[src/rtl/bit4count_pkg.sv]
`default_nettype none
// ============================================================================
//  Module   : bit4count_pkg
//  Purpose  : Shared types and constants for the 4-bit counter sequence
//             checker (state encoding, hex 7-segment table).
//  Revision : 1.0  initial release
// ============================================================================
package bit4count_pkg;

  // Checker state: waiting for first sample, tracking, or recovering lock
  typedef enum logic [1:0] {
    ACQ    = 2'd0,
    TRACK  = 2'd1,
    RESYNC = 2'd2
  } chk_state_t;

  // Active-high segments {g,f,e,d,c,b,a} for hex digits 0..F
  localparam logic [6:0] SEG_LUT [16] = '{
    7'h3F, 7'h06, 7'h5B, 7'h4F, 7'h66, 7'h6D, 7'h7D, 7'h07,
    7'h7F, 7'h6F, 7'h77, 7'h7C, 7'h39, 7'h5E, 7'h79, 7'h71
  };

endpackage
`default_nettype wire

[src/rtl/bit4count_checker_hex_to_seg7.sv]
`default_nettype none
// ============================================================================
//  Module   : hex_to_seg7
//  Purpose  : Combinational hex digit to 7-segment pattern lookup.
//  Revision : 1.0  initial release
// ============================================================================
module hex_to_seg7
  import bit4count_pkg::*;
(
  input  logic [3:0] i_val,
  output logic [6:0] o_seg
);

  // Plain table lookup; the parent registers the result
  assign o_seg = SEG_LUT[i_val];

endmodule
`default_nettype wire

[config.mk]
export PLATFORM = ihp-sg13g2
export DESIGN_NAME = hex_to_seg7
export DESIGN_NICKNAME = d
export VERILOG_FILES = /design/src/rtl/bit4count_pkg.sv /design/src/rtl/bit4count_checker_hex_to_seg7.sv
export SDC_FILE = /design/constraint.sdc
export NUM_CORES = 1
export LEC_CHECK = 0
export BUFFER_PORTS_ARGS = -buffer_cell sg13g2_buf_2
export CAP_MARGIN = 25
export CORE_AREA = 18 18 81 84
export DETAILED_ROUTE_END_ITERATION = 7
export DIE_AREA = 0 0 99 102
export GPL_ROUTABILITY_DRIVEN = 0
export PLACE_DENSITY = 0.3
export RECOVER_POWER = 100
export SLEW_MARGIN = 20
export SYNTH_ARGS = -nofsm -noshare
export SYNTH_HDL_FRONTEND = slang
export SYNTH_SLANG_ARGS = --single-unit
[constraint.sdc]
create_clock -name vclk -period 0.8
set_input_delay 0.04 -clock vclk [all_inputs]
set_output_delay 0.04 -clock vclk [all_outputs]
set_load 0.01 [all_outputs]
==> flow_summary.ini <==
[status]
status = finished clean

[setup_path]
crit_path_start_kind = input port
max_stage_delay_ns = 0.17
crit_chain = buf_2, nor2b_2, nor2_2, a221oi_1, buf_1
arrival_ns = 0.62
cp-end-kind = primary output
cp_max_fo = 8
worstSetupPathType = in -> out
crit_slowest_cell = nor2b_2
cp.required_ns = 0.76

[finish]
seq_area_um2 = 0
seq_cells = 0
final_nets = 52
antenna_cells = 0
n_fill_cell = 326
multi_input_area_um2 = 305
final_cell_mix = nor2_1, buf_1, buf_2
clock_buffers = 0
area_growth_pct = 15.5
drive_above_1_share_pct = 19.6

[synthesis]
ys_warn_count = 0
ys_top_cells_by_area = nor2_1, buf_8, a221oi_1
postSynthCellCount = 35
ys_types = 16
synth_seq_area_share_pct = 0
yosysTopAreaCell = nor2_1
yosys.area.top_type_share_pct = 16.0
synthesis.nets = 39
synth_area_um2 = 363
avgSynthCellArea_um2 = 10.4

[sta]
finalCritPeriodShare_pct = 82.8
setup_violations = 0
maxSlewViolCount = 0
grt_setup_unrepaired = no
tns_ns = 0
fin_crit_ns = 0.662
timing.slew.headroom_pct = 94.1
hold_viol = 0
max_freq_ghz = 1.51
whs_ns = 0.326
tightest_slew_ns = 0.149
drv_fanout = 0

[floorplanning]
boundaryPins = 11
core-area_um2 = 4010
die_x_um = 99
rows = 17
taps = 0
start_util_pct = 9.05
die_h_um = 102
floorplan.die_area_um2 = 10100

[clock_tree]
post-cts-setup-buffers = 0
cts-resized-gates = 0
postCtsHoldBufs = 0

[global_routing]
gr-total-overflow = 0
grtUsageTotal_pct = 1.46
grt_pass1_wl_mm = 1.73
grt_pass1_vias = 279
antenna_found_initial = 0
grt_start_max_net_pins = 9

[power]
power.leakage_nw = 221
powerSeq_mw = 0
internal_power_mw = 0.0396
pg_comb_mw = 0.0910
pwr-share-comb_pct = 99.8
switching_share_pct = 56.4
p_sw_mw = 0.0514
ir_drop_mv = 0.428
power_leader = combinational logic
seq_power_share_pct = 0
p_per_area_nw_per_um2 = 218
power_mw = 0.0912

[detailed_routing]
drc = 0
drt_iter0_markers = 37
wire_per_inst_um = 22.7
detail_route.vias_per_cell = 5.85
drt-total-wl_mm = 1.05
drtAntennaViolNets = 0
num_vias = 269
drt_first_pass_iters = 4

[placement]
dp_hpwl_um = 908
portBuffers = 11

[worst_hold_path]
hp-class = in -> out

[job]
cap_violations = 0
per-stage QoR:
| step | cells | worst slack [ns] | cell area (um^2) | util, % |
|---|---|---|---|---|
| final | 46 | 0.138 | 419 | 10.5 |
| after global routing | 46 | 0.0618 | 419 | 10.5 |
| after CTS | 46 | 0.112 | 430 | 10.7 |
| after detailed placement | 46 | 0.115 | 430 | 10.7 |
| after global placement | 46 | 0.127 | 430 | 10.7 |
| after floorplan | 35 | 0.350 | 363 | - |
cell usage after synthesis, drive strengths merged:
cell	number
a21o	1
inv	2
or2	1
nand2b	3
nor2b	3
buf	2
nand2	2
nor2	9
nor3	2
a221oi	3
a22oi	3
and2	1
o21ai	3
cell type report:
type	count	area share, %
repair buffers	13	24.7
multi-input cells	31	72.7
inverters	2	2.60
power by group through the flow:
stage / Sequential (mW) / Clock [mW] / Combinational (mW)
floorplan: 0 / 0 / 0.0630
global placement: 0 / 0 / 0.101
detailed placement: 0 / 0 / 0.0996
CTS: 0 / 0 / 0.100
global route: 0 / 0 / 0.105
cells by family (layout without fill, tap and decap cells):
family	after synthesis	in the layout	synth area share, %
AND/OR/NAND/NOR	21	21	52.0
AO/OA/AOI/OAI	10	10	32.0
buffers and inverters	4	15	16.0
per-layer routing:
| layer | part of all wire, % | track usage, % | vias to the layer above | wire [um] |
|---|---|---|---|---|
| Metal1 | - | - | 145 | - |
| Metal2 | 58 | 3.86 | 124 | 606 |
| Metal3 | 42 | 2.16 | 0 | 439 |
| Metal4 | 0 | 0 | 0 | 0 |
| Metal5 | 0 | 0 | - | 0 |
path summary, 6_finish.rpt:
| check | startpoint | endpoint | cells after the start |
|---|---|---|---|
| max | i_val[0] | o_seg[0] | 5 |
| min | i_val[1] | o_seg[5] | 3 |
worst max-delay path, delay by kind of cell:
family                 cells  cell delay [ns]
buffers and inverters      2             0.22
AND/OR/NAND/NOR            2             0.22
AO/OA/AOI/OAI              1             0.15
No activity file was read; power rests on OpenSTA's default activity.
